==> src/rtl/otter_pkg.sv <==
// Shared types and encodings for the OTTER multicycle control unit.
package otter_pkg;

    typedef enum logic [6:0] {
        OPC_OP     = 7'b0110011,
        OPC_OP_IMM = 7'b0010011,
        OPC_LUI    = 7'b0110111,
        OPC_AUIPC  = 7'b0010111,
        OPC_JAL    = 7'b1101111,
        OPC_JALR   = 7'b1100111,
        OPC_BRANCH = 7'b1100011,
        OPC_LOAD   = 7'b0000011,
        OPC_STORE  = 7'b0100011
    } opcode_t;

    typedef enum logic [2:0] {
        ST_FETCH = 3'd0,
        ST_EXEC  = 3'd1,
        ST_MEM   = 3'd2,
        ST_WB    = 3'd3,
        ST_TRAP  = 3'd4
    } state_t;

    typedef enum logic [2:0] {
        CLS_ALU     = 3'd0,
        CLS_JUMP    = 3'd1,
        CLS_BRANCH  = 3'd2,
        CLS_LOAD    = 3'd3,
        CLS_STORE   = 3'd4,
        CLS_ILLEGAL = 3'd5
    } instr_class_t;

    localparam logic [3:0] ALU_ADD      = 4'd0;
    localparam logic [3:0] ALU_SLL      = 4'd1;
    localparam logic [3:0] ALU_SLT      = 4'd2;
    localparam logic [3:0] ALU_SLTU     = 4'd3;
    localparam logic [3:0] ALU_XOR      = 4'd4;
    localparam logic [3:0] ALU_SRL      = 4'd5;
    localparam logic [3:0] ALU_OR       = 4'd6;
    localparam logic [3:0] ALU_AND      = 4'd7;
    localparam logic [3:0] ALU_SUB      = 4'd8;
    localparam logic [3:0] ALU_LUI_COPY = 4'd9;
    localparam logic [3:0] ALU_SRA      = 4'd13;

    localparam logic [2:0] PC_SEL_PC4    = 3'd0;
    localparam logic [2:0] PC_SEL_JALR   = 3'd1;
    localparam logic [2:0] PC_SEL_BRANCH = 3'd2;
    localparam logic [2:0] PC_SEL_JAL    = 3'd3;

    localparam logic [1:0] SRCA_RS1  = 2'd0;
    localparam logic [1:0] SRCA_UIMM = 2'd1;

    localparam logic [2:0] SRCB_RS2  = 3'd0;
    localparam logic [2:0] SRCB_IIMM = 3'd1;
    localparam logic [2:0] SRCB_SIMM = 3'd2;
    localparam logic [2:0] SRCB_PC   = 3'd3;

    localparam logic [1:0] RF_WR_PC4 = 2'd0;
    localparam logic [1:0] RF_WR_MEM = 2'd2;
    localparam logic [1:0] RF_WR_ALU = 2'd3;

    // Branch resolution from the external comparator flags; funct3 2/3 never reach here.
    function automatic logic branch_taken(input logic [2:0] funct3, input logic eq,
                                          input logic lt, input logic ltu);
        logic taken;
        case (funct3)
            3'd0:    taken = eq;
            3'd1:    taken = ~eq;
            3'd4:    taken = lt;
            3'd5:    taken = ~lt;
            3'd6:    taken = ltu;
            3'd7:    taken = ~ltu;
            default: taken = 1'b0;
        endcase
        return taken;
    endfunction

endpackage

==> src/rtl/otter_ctrl_dcdr.sv <==
// Combinational instruction decode: datapath selects and instruction class.
module otter_ctrl_dcdr
    import otter_pkg::*;
(
    input  logic [31:0]  ir,
    input  logic         br_eq,
    input  logic         br_lt,
    input  logic         br_ltu,
    output logic [3:0]   alu_fun,
    output logic [1:0]   srca_sel,
    output logic [2:0]   srcb_sel,
    output logic [2:0]   pc_sel,
    output logic [1:0]   rf_wr_sel,
    output instr_class_t instr_class
);

    logic [2:0] funct3;
    logic       unused_ir;

    assign funct3    = ir[14:12];
    assign unused_ir = ^{ir[31], ir[29:15], ir[11:7]};

    // Opcode decode; anything unrecognised is classed illegal.
    always_comb begin
        alu_fun     = ALU_ADD;
        srca_sel    = SRCA_RS1;
        srcb_sel    = SRCB_RS2;
        pc_sel      = PC_SEL_PC4;
        rf_wr_sel   = RF_WR_ALU;
        instr_class = CLS_ILLEGAL;
        case (ir[6:0])
            OPC_OP: begin
                alu_fun     = {ir[30], funct3};
                instr_class = CLS_ALU;
            end
            OPC_OP_IMM: begin
                // ir[30] only selects SRAI; ADDI with imm[10]=1 must stay ADD.
                alu_fun     = {ir[30] & (funct3 == 3'd5), funct3};
                srcb_sel    = SRCB_IIMM;
                instr_class = CLS_ALU;
            end
            OPC_LUI: begin
                alu_fun     = ALU_LUI_COPY;
                srca_sel    = SRCA_UIMM;
                instr_class = CLS_ALU;
            end
            OPC_AUIPC: begin
                srca_sel    = SRCA_UIMM;
                srcb_sel    = SRCB_PC;
                instr_class = CLS_ALU;
            end
            OPC_JAL: begin
                rf_wr_sel   = RF_WR_PC4;
                pc_sel      = PC_SEL_JAL;
                instr_class = CLS_JUMP;
            end
            OPC_JALR: begin
                rf_wr_sel   = RF_WR_PC4;
                pc_sel      = PC_SEL_JALR;
                instr_class = CLS_JUMP;
            end
            OPC_BRANCH: begin
                if (funct3 == 3'd2 || funct3 == 3'd3) begin
                    instr_class = CLS_ILLEGAL;
                end else begin
                    instr_class = CLS_BRANCH;
                    if (branch_taken(funct3, br_eq, br_lt, br_ltu)) begin
                        pc_sel = PC_SEL_BRANCH;
                    end
                end
            end
            OPC_LOAD: begin
                srcb_sel    = SRCB_IIMM;
                rf_wr_sel   = RF_WR_MEM;
                instr_class = CLS_LOAD;
            end
            OPC_STORE: begin
                srcb_sel    = SRCB_SIMM;
                instr_class = CLS_STORE;
            end
            default: begin
                instr_class = CLS_ILLEGAL;
            end
        endcase
    end

endmodule

==> src/rtl/otter_ctrl_fsm.sv <==
// OTTER multicycle control FSM: sequencing and enable gating around the decoder.
//
// state    | meaning
// ---------+---------------------------------------------------------
// ST_FETCH | instruction read, wait for MEM_ACK
// ST_EXEC  | decode, drive ALU/selects, retire non-memory instructions
// ST_MEM   | data access in progress, wait for MEM_ACK
// ST_WB    | load data written to register file, PC advanced
// ST_TRAP  | illegal instruction seen; parked (or one-cycle exit)
module otter_ctrl_fsm
    import otter_pkg::*;
#(
    parameter bit RESET_TRAP_EXIT = 1'b1
) (
    input  logic        CLK,
    input  logic        RST_N,
    input  logic [31:0] IR,
    input  logic        MEM_ACK,
    input  logic        BR_EQ,
    input  logic        BR_LT,
    input  logic        BR_LTU,
    output logic [3:0]  ALU_FUN,
    output logic [1:0]  SRCA_SEL,
    output logic [2:0]  SRCB_SEL,
    output logic [2:0]  PC_SEL,
    output logic        PC_WE,
    output logic        REG_WE,
    output logic [1:0]  RF_WR_SEL,
    output logic        MEM_RDEN1,
    output logic        MEM_RDEN2,
    output logic        MEM_WE2,
    output logic        ILLEGAL
);

    state_t       state;
    state_t       state_nxt;
    logic         illegal_q;

    logic [3:0]   dec_alu_fun;
    logic [1:0]   dec_srca_sel;
    logic [2:0]   dec_srcb_sel;
    logic [2:0]   dec_pc_sel;
    logic [1:0]   dec_rf_wr_sel;
    instr_class_t dec_class;

    otter_ctrl_dcdr u_dcdr (
        .ir          (IR),
        .br_eq       (BR_EQ),
        .br_lt       (BR_LT),
        .br_ltu      (BR_LTU),
        .alu_fun     (dec_alu_fun),
        .srca_sel    (dec_srca_sel),
        .srcb_sel    (dec_srcb_sel),
        .pc_sel      (dec_pc_sel),
        .rf_wr_sel   (dec_rf_wr_sel),
        .instr_class (dec_class)
    );

    // State register with synchronous active-low reset.
    always_ff @(posedge CLK) begin
        if (!RST_N) begin
            state <= ST_FETCH;
        end else begin
            state <= state_nxt;
        end
    end

    // Sticky illegal flag, set when an illegal instruction is decoded in EXEC.
    always_ff @(posedge CLK) begin
        if (!RST_N) begin
            illegal_q <= 1'b0;
        end else if (state == ST_EXEC && dec_class == CLS_ILLEGAL) begin
            illegal_q <= 1'b1;
        end
    end

    // Next state and outputs; reset forces every output low combinationally.
    always_comb begin
        state_nxt = state;
        ALU_FUN   = ALU_ADD;
        SRCA_SEL  = SRCA_RS1;
        SRCB_SEL  = SRCB_RS2;
        PC_SEL    = PC_SEL_PC4;
        RF_WR_SEL = RF_WR_PC4;
        PC_WE     = 1'b0;
        REG_WE    = 1'b0;
        MEM_RDEN1 = 1'b0;
        MEM_RDEN2 = 1'b0;
        MEM_WE2   = 1'b0;
        ILLEGAL   = illegal_q;
        case (state)
            ST_FETCH: begin
                MEM_RDEN1 = 1'b1;
                if (MEM_ACK) begin
                    state_nxt = ST_EXEC;
                end
            end
            ST_EXEC: begin
                ALU_FUN   = dec_alu_fun;
                SRCA_SEL  = dec_srca_sel;
                SRCB_SEL  = dec_srcb_sel;
                PC_SEL    = dec_pc_sel;
                RF_WR_SEL = dec_rf_wr_sel;
                case (dec_class)
                    CLS_ALU, CLS_JUMP: begin
                        REG_WE    = 1'b1;
                        PC_WE     = 1'b1;
                        state_nxt = ST_FETCH;
                    end
                    CLS_BRANCH: begin
                        PC_WE     = 1'b1;
                        state_nxt = ST_FETCH;
                    end
                    CLS_LOAD: begin
                        MEM_RDEN2 = 1'b1;
                        state_nxt = ST_MEM;
                    end
                    CLS_STORE: begin
                        MEM_WE2   = 1'b1;
                        state_nxt = ST_MEM;
                    end
                    default: begin
                        state_nxt = ST_TRAP;
                    end
                endcase
            end
            ST_MEM: begin
                // IR is still held, so the decoder keeps address selects stable.
                ALU_FUN  = dec_alu_fun;
                SRCB_SEL = dec_srcb_sel;
                if (dec_class == CLS_LOAD) begin
                    MEM_RDEN2 = 1'b1;
                    if (MEM_ACK) begin
                        state_nxt = ST_WB;
                    end
                end else begin
                    MEM_WE2 = 1'b1;
                    if (MEM_ACK) begin
                        PC_WE     = 1'b1;
                        state_nxt = ST_FETCH;
                    end
                end
            end
            ST_WB: begin
                REG_WE    = 1'b1;
                RF_WR_SEL = RF_WR_MEM;
                PC_WE     = 1'b1;
                state_nxt = ST_FETCH;
            end
            ST_TRAP: begin
                if (!RESET_TRAP_EXIT) begin
                    PC_WE     = 1'b1;
                    state_nxt = ST_FETCH;
                end
            end
            default: begin
                state_nxt = ST_FETCH;
            end
        endcase
        if (!RST_N) begin
            ALU_FUN   = '0;
            SRCA_SEL  = '0;
            SRCB_SEL  = '0;
            PC_SEL    = '0;
            RF_WR_SEL = '0;
            PC_WE     = 1'b0;
            REG_WE    = 1'b0;
            MEM_RDEN1 = 1'b0;
            MEM_RDEN2 = 1'b0;
            MEM_WE2   = 1'b0;
            ILLEGAL   = 1'b0;
        end
    end

endmodule
==> config.mk <==
export PLATFORM = asap7
export DESIGN_NAME = otter_ctrl_fsm
export DESIGN_NICKNAME = d
export VERILOG_FILES = /design/src/rtl/otter_pkg.sv /design/src/rtl/otter_ctrl_dcdr.sv /design/src/rtl/otter_ctrl_fsm.sv
export SDC_FILE = /design/constraint.sdc
export NUM_CORES = 1
export LEC_CHECK = 0
export BUFFER_PORTS_ARGS = -buffer_cell BUFx2_ASAP7_75t_R
export CAP_MARGIN = 30
export CORE_ASPECT_RATIO = 1.1
export CORE_UTILIZATION = 38
export CORNER = TC
export DETAILED_ROUTE_END_ITERATION = 7
export GPL_TIMING_DRIVEN = 1
export PLACE_DENSITY = 0.82
export SYNTH_ARGS = -nofsm -noshare
export SYNTH_HDL_FRONTEND = slang
export SYNTH_SLANG_ARGS = --single-unit
==> constraint.sdc <==
# times in ps, capacitances in fF
create_clock -name CLK -period 220 [get_ports CLK]
set_clock_uncertainty 20 [all_clocks]
set_input_delay 0 -clock CLK [delete_from_list [all_inputs] [get_ports CLK]]
set_output_delay 0 -clock CLK [all_outputs]
set_load 5 [all_outputs]
==> out/metrics.csv, run 1 <==
stage,metric,value,unit
logic_synthesis,ys_seq_area_share,11.7,%
layout,fin_nets,196,
critical_path,crit_path_start,state[0],
sta,fin_crit,255,ps
logic_synthesis,synthCells,97,
layout,antenna_cells,0,
floorplanning,core-area,24.7,um2
power,leakagePower,0.0208,uW
critical_path,criticalPathCategory,flop to primary output,
logic_synthesis,ys_async_sr_fraction,0,%
cts,cts_tree,built,
route,via_per_inst,5.86,
cts,worstSkewPairLatency,35,ps
cts,htreeDepth,1,
power,p_int,62.2,uW
layout,fill_cells,142,
logic_synthesis,yosysWarnings,1,
hold_path,holdCritPathClass,input port to flop,
logic_synthesis,ys_types,28,
cts,cts_buffer_depth,2,
route,drt-wirelength-per-cell,1.56,um
sta,rsz0062_at_grt,yes,
power,report.power.total,95.7,uW
logic_synthesis,avgSynthCellArea,0.103,um2
cts,clkTransAtPathRegs,11,ps
floorplanning,fp.dieH,7.37,um
route,routed_wl,303,um
place,portBuffers,33,
route,dr.pass1.iters,2,
global_routing,gr-total-overflow,0,
outcome,status,finished with violations,
layout,final_common_cell,BUFx3,
place,routabilityCongestion,0.530,
route,num_vias,1137,
layout,post-route-util,70.4,%
global_routing,grt_pass1_vias,1148,
global_routing,grt_usage,7.71,%
power,power_frac_seq,25.9,%
layout,area_growth,74.0,%
logic_synthesis,ys_ff_latch,4,
flow_run,maxCapViolCount,0,
power,swShare,35.0,%
route,final_antenna_net_count,0,
hold_path,hold_start,IR[4],
logic_synthesis,synth_flop_cell,DFFHQNx1,
sta,tightest_slew,47.9,ps
power,peakVddDrop,3.21,mV
sta,hold_viol_final,0,
critical_path,worst_setup_path_start_kind,flop,
sta,setup_viol,17,
logic_synthesis,syn_area,9.97,um2
power,power_density,5510,nW/um2
critical_path,worst_ep_required_time,200,ps
power,p_clk_share,24.2,%
cts,numCtsBuffers,3,
place,dp_hpwl,228,um
global_routing,grt_max_degree,13,
sta,period_share,116,%
floorplanning,pin_count,58,
sta,fin_ws,-34.8,ps
route,drcViolationCount,0,
floorplanning,die_area,50.7,um2
layout,drive_above_1_share,60.9,%
critical_path,critPathCaptureType,primary output,
global_routing,grt_pass1_wl,493,um
floorplanning,initial_core_util,40.5,%
power,power.net_switching,33.5,uW
route,drtIter0Drc,30,
floorplanning,num_rows,19,
power,combPwrFrac,49.9,%
outcome,violations,negative setup slack,
critical_path,timing.rr.start,state[2],
layout,final_cell_mix,"28 x BUFx3, 25 x BUFx2, 12 x BUFx6f",
cts,cts.sinks,4,
critical_path,crit_arrival,235,ps
sta,report.final.slew_viol_count,0,
floorplanning,die-width,6.88,um
sta,fmax,3920,MHz
critical_path,crit_path_max_fanout,4,
sta,slew_headroom,85.0,%
cts,cts_root_buf,BUFx2,
## per-stage QoR
stage          worst slack, ps  cells  hold WS [ps]  setup TNS, ps  cell area, um2
2_1_floorplan           -0.424     99         -9.47         -0.424            10.1
3_3_place_gp             -11.9    182          13.5          -57.8            14.7
3_5_place_dp             -11.4    182          13.3          -83.8            14.7
4_1_cts                  -32.7    194          3.97           -329            17.3
5_1_grt                  -40.3    194          5.78           -452            17.4
6_report                 -34.8    194          5.60           -361            17.4
## area by class of cell
| cell class | instances | area [um2] | share of cell area, % |
|---|---|---|---|
| Sequential cell | 4 | 1.18 | 6.81 |
| Tap cell | 38 | 1.11 | 6.39 |
| Multi-Input combinational cell | 71 | 8.31 | 47.9 |
| Inverter | 13 | 0.598 | 3.45 |
| Timing Repair Buffer | 62 | 5.80 | 33.4 |
| Clock buffer | 3 | 0.219 | 1.26 |
| Tie cell | 3 | 0.131 | 0.756 |
## routing by layer
| layer | GRT usage [%] | wire, um |
|---|---|---|
| M3 | 18.2 | 160 |
| M5 | 2.99 | 11 |
| M7 | 0 | 0 |
| M6 | 0 | 0 |
| M2 | 12.3 | 93 |
| M4 | 3.99 | 36 |
## final timing paths
path	depth (start not counted)	slack, ps	to
worst max register to register	6	-12	state[1]
worst min-delay path	4	6	state[1]
worst max-delay path	5	-35	PC_WE
worst min register to register	3	60	illegal_q
## power by group through the flow
stage          clock, uW  sequential, uW  combinational [uW]
2_1_floorplan          0            24.2                26.4
3_3_place_gp           0            25.0                40.3
3_5_place_dp           0            25.0                40.9
4_1_cts             23.4            24.8                46.9
5_1_grt             24.4            24.9                49.4
6_report            23.1            24.8                47.7
## Yosys cell counts, types with 2 or more instances
| cell | number | area (um2) |
|---|---|---|
| NOR2x1 | 3 | 0.262 |
| AND3x1 | 9 | 0.787 |
| XNOR2x2 | 2 | 0.321 |
| OR5x1 | 3 | 0.350 |
| AO22x1 | 2 | 0.262 |
| OR3x1 | 5 | 0.437 |
| AND2x2 | 10 | 0.875 |
| OAI21x1 | 2 | 0.233 |
| DFFHQNx1 | 4 | 1.17 |
| AND5x1 | 6 | 0.700 |
| AO32x1 | 2 | 0.233 |
| INVx1 | 13 | 0.569 |
| OA211x2 | 2 | 0.233 |
| NAND2x1 | 6 | 0.525 |
| AND4x1 | 3 | 0.306 |
| BUFx2 | 7 | 0.510 |
| XOR2x2 | 3 | 0.481 |
| AO21x1 | 5 | 0.437 |
## worst max-delay path, stage by stage, from the launching register on
cell and delay, ps:
DFFHQNx1 65, BUFx3 31, AND5x2 26, AO32x1 30
AO21x2 27, BUFx6f 19
## kinds of logic after synthesis
family / share of synthesized area [%]
other: 0.439
buffers and inverters: 12.3
AND/OR/NAND/NOR: 48.5
XOR/XNOR: 8.04
AO/OA/AOI/OAI: 19.0
flip-flops: 11.7
## sequential cells by signal (all words and copies together) (netlist names)
name       cells
illegal_q      1
state          3
## timing repair
item                                    CTS  global route
endpoints found under the setup margin   16            18
hold buffers                              5             0
pin swaps                                 9             7
endpoints found under the hold margin     3             0
resized for setup                        51             2
setup buffers                             4             2
Power figures use the tool's default switching activity.
==> run 2: changes to the inputs <==
--- a/config.mk
+++ b/config.mk
@@ -12,7 +12,7 @@
 export CORNER = TC
 export DETAILED_ROUTE_END_ITERATION = 7
 export GPL_TIMING_DRIVEN = 1
-export PLACE_DENSITY = 0.82
+export PLACE_DENSITY = 0.75
 export SYNTH_ARGS = -nofsm -noshare
 export SYNTH_HDL_FRONTEND = slang
 export SYNTH_SLANG_ARGS = --single-unit
==> out/metrics.csv, run 2 (synthesis gave the netlist of run 1 again) <==
stage,metric,value,unit,change
layout,area_growth,75.0,%,
cts,htreeDepth,1,,unchanged
hold_path,min_to,state[2],,
route,drcViolationCount,0,,unchanged
cts,numCtsBuffers,3,,unchanged
layout,regMostFlops,state,,
critical_path,crit_buf_inv,1,,-1
sta,report.final.slew_viol_count,0,,unchanged
global_routing,gr-total-overflow,0,,unchanged
critical_path,worst_ep_required_time,200,ps,about the same
critical_path,crit_chain,"XOR2x2, AND3x4, AND4x2, BUFx6f",,
layout,reg.largest.list,"state x3, illegal_q x1",,
place,routabilityCongestion,0.484,,-8.7%
power,report.power.total,95.5,uW,-0.19%
critical_path,critPathCaptureType,primary output,,
critical_path,cp.depth,4,,-1
route,dr.pass1.iters,3,,+1
hold_path,holdCritPathClass,input port to flop,,
cts,clkTransAtPathRegs,10,ps,about the same
outcome,status,finished with violations,,
place,dp_cells,182,,unchanged
hold_path,hold_start,RST_N,,
floorplanning,initial_core_util,40.5,%,unchanged
global_routing,grt_pass1_wl,459,um,-6.9%
power,leakagePower,0.0210,uW,+0.70%
sta,rsz0062_at_grt,yes,,
global_routing,grt_usage,6.98,%,-0.73 points
layout,final_cells,195,,+0.52%
critical_path,criticalPathCategory,flop to primary output,,
floorplanning,die_area,50.7,um2,unchanged
critical_path,crit_arrival,234,ps,about the same
critical_path,r2r-end,state[1],,
sta,slew_headroom,84.9,%,about the same
critical_path,timing.rr.start,state[0],,
cts,worstSkewPairLatency,35,ps,about the same
power,power_density,5470,nW/um2,-0.77%
layout,antenna_cells,0,,unchanged
critical_path,ff2ff_path_depth,6,,unchanged
sta,fin_crit,254,ps,-0.474 ps
layout,drive_above_1_share,59.9,%,-1.0 points
floorplanning,pin_count,58,,unchanged
floorplanning,core-area,24.7,um2,unchanged
sta,tightest_slew,48.2,ps,+0.266 ps
route,via_per_inst,5.79,,-1.1%
floorplanning,num_rows,19,,unchanged
hold_path,hold-path-cell-count,3,,-1
route,num_vias,1130,,-0.62%
critical_path,cpPeakStageDelay,65,ps,about the same
route,drt-wirelength-per-cell,1.45,um,-7.4%
sta,fmax,3930,MHz,+0.19%
global_routing,grt_pass1_vias,1163,,+1.3%
global_routing,grt_max_degree,13,,unchanged
critical_path,slowest_stage,DFFHQNx1,,
layout,final_cell_mix,"26 x BUFx2, 26 x BUFx3, 14 x BUFx6f",,
route,final_antenna_net_count,0,,unchanged
floorplanning,die-width,6.88,um,unchanged
cts,cts_root_buf,BUFx2,,
cts,cts.sinks,4,,unchanged
outcome,violations,negative setup slack,,
sta,hold_viol_final,0,,unchanged
layout,post-route-util,70.8,%,+0.41 points
critical_path,cp_top_family,simple AND/OR/NAND/NOR gates,,
floorplanning,fp.dieH,7.37,um,unchanged
sta,finalSetupTns,-321,ps,+39.1 ps
layout,largest_reg_flops,3,,unchanged
sta,period_share,116,%,-0.22 points
place,dp_hpwl,212,um,-7.1%
route,routed_wl,282,um,-6.9%
critical_path,crit_path_start,state[0],,
layout,fin_nets,197,,+0.51%
critical_path,reg2reg_slack,-9,ps,+4 ps
flow_run,maxCapViolCount,0,,unchanged
cts,cts_buffer_depth,2,,unchanged
place,portBuffers,33,,unchanged
critical_path,crit_path_max_fanout,7,,+3
critical_path,worst_setup_path_start_kind,flop,,
cts,cts_tree,built,,
sta,setup_viol,16,,-1
sta,timing.hold.ws,10.2,ps,+4.59 ps
sta,fin_ws,-34.3,ps,+0.474 ps
power,peakVddDrop,3.32,mV,+3.3%
route,drtIter0Drc,17,,-43%
run 2: changes by cell type in the layout (fill, tap and decap cells not counted):
cell      change
DFFHQNx1      +1
INVx1         +1
AND2x2        +1
DFFHQNx2      -1
BUFx6f        +2
BUFx2         +1
BUFx3         -2
INVx2         -1
AND2x4        -1
run 2: power breakdown:
part,total (uW),switching [uW],internal (uW)
Sequential,24.3,0.841,23.4
Combinational,48.8,23.0,25.7
Clock,22.5,8.76,13.7
Total,95.5,32.7,62.8
run 2: worst register-to-register path, delay by kind of cell, from the launching register on:
kind | cells | stage delay [ps]
flip-flops | 1 | 65
XOR/XNOR | 1 | 46
AO/OA/AOI/OAI | 2 | 34
AND/OR/NAND/NOR | 2 | 33
buffers and inverters | 1 | 19
run 2: worst max path at each step:
| stage | slack [ps] | to |
|---|---|---|
| 4_1_cts | -31 | MEM_RDEN2 |
| 3_5_place_dp | -13 | MEM_RDEN2 |
| 2_1_floorplan | -0.4 | MEM_RDEN2 |
| 3_3_place_gp | -10 | MEM_RDEN2 |
| 6_report | -34 | MEM_RDEN2 |
| 5_1_grt | -42 | MEM_RDEN2 |
run 2: routing by layer:
metal / vias to the layer above / GRT usage, % / routed length (um)
M2: 577 / 11.7 / 91
M6: 0 / 0 / 0
M1: 468 / - / -
M4: 25 / 3.27 / 23
M3: 60 / 16.0 / 152
M5: 0 / 2.99 / 15
M7: - / 0 / 0
run 2: final cells by class:
cell class              count  area, um2
clock buffers               3      0.219
fillers                   132       7.20
inverters                  13      0.583
multi-input cells          71       8.25
flip-flops and latches      4       1.17
well taps                  38       1.11
tie cells                   3      0.131
repair buffers             63       5.99
run 2: timing repair:
action / 4_1_cts / 5_1_grt
setup buffers: 3 / 3
endpoints found under the setup margin: 15 / 17
hold buffers: 5 / 0
pin swaps: 13 / 6
hold endpoints to repair: 3 / 0
gates resized for setup: 45 / 4
run 2: stage by stage:
stage | worst slack, ps | instance area, um2
floorplan | -0.424 | 10.1
global placement | -9.80 | 14.8
detailed placement | -12.8 | 14.8
CTS | -30.7 | 17.0
global route | -41.6 | 17.5
finish | -34.3 | 17.5
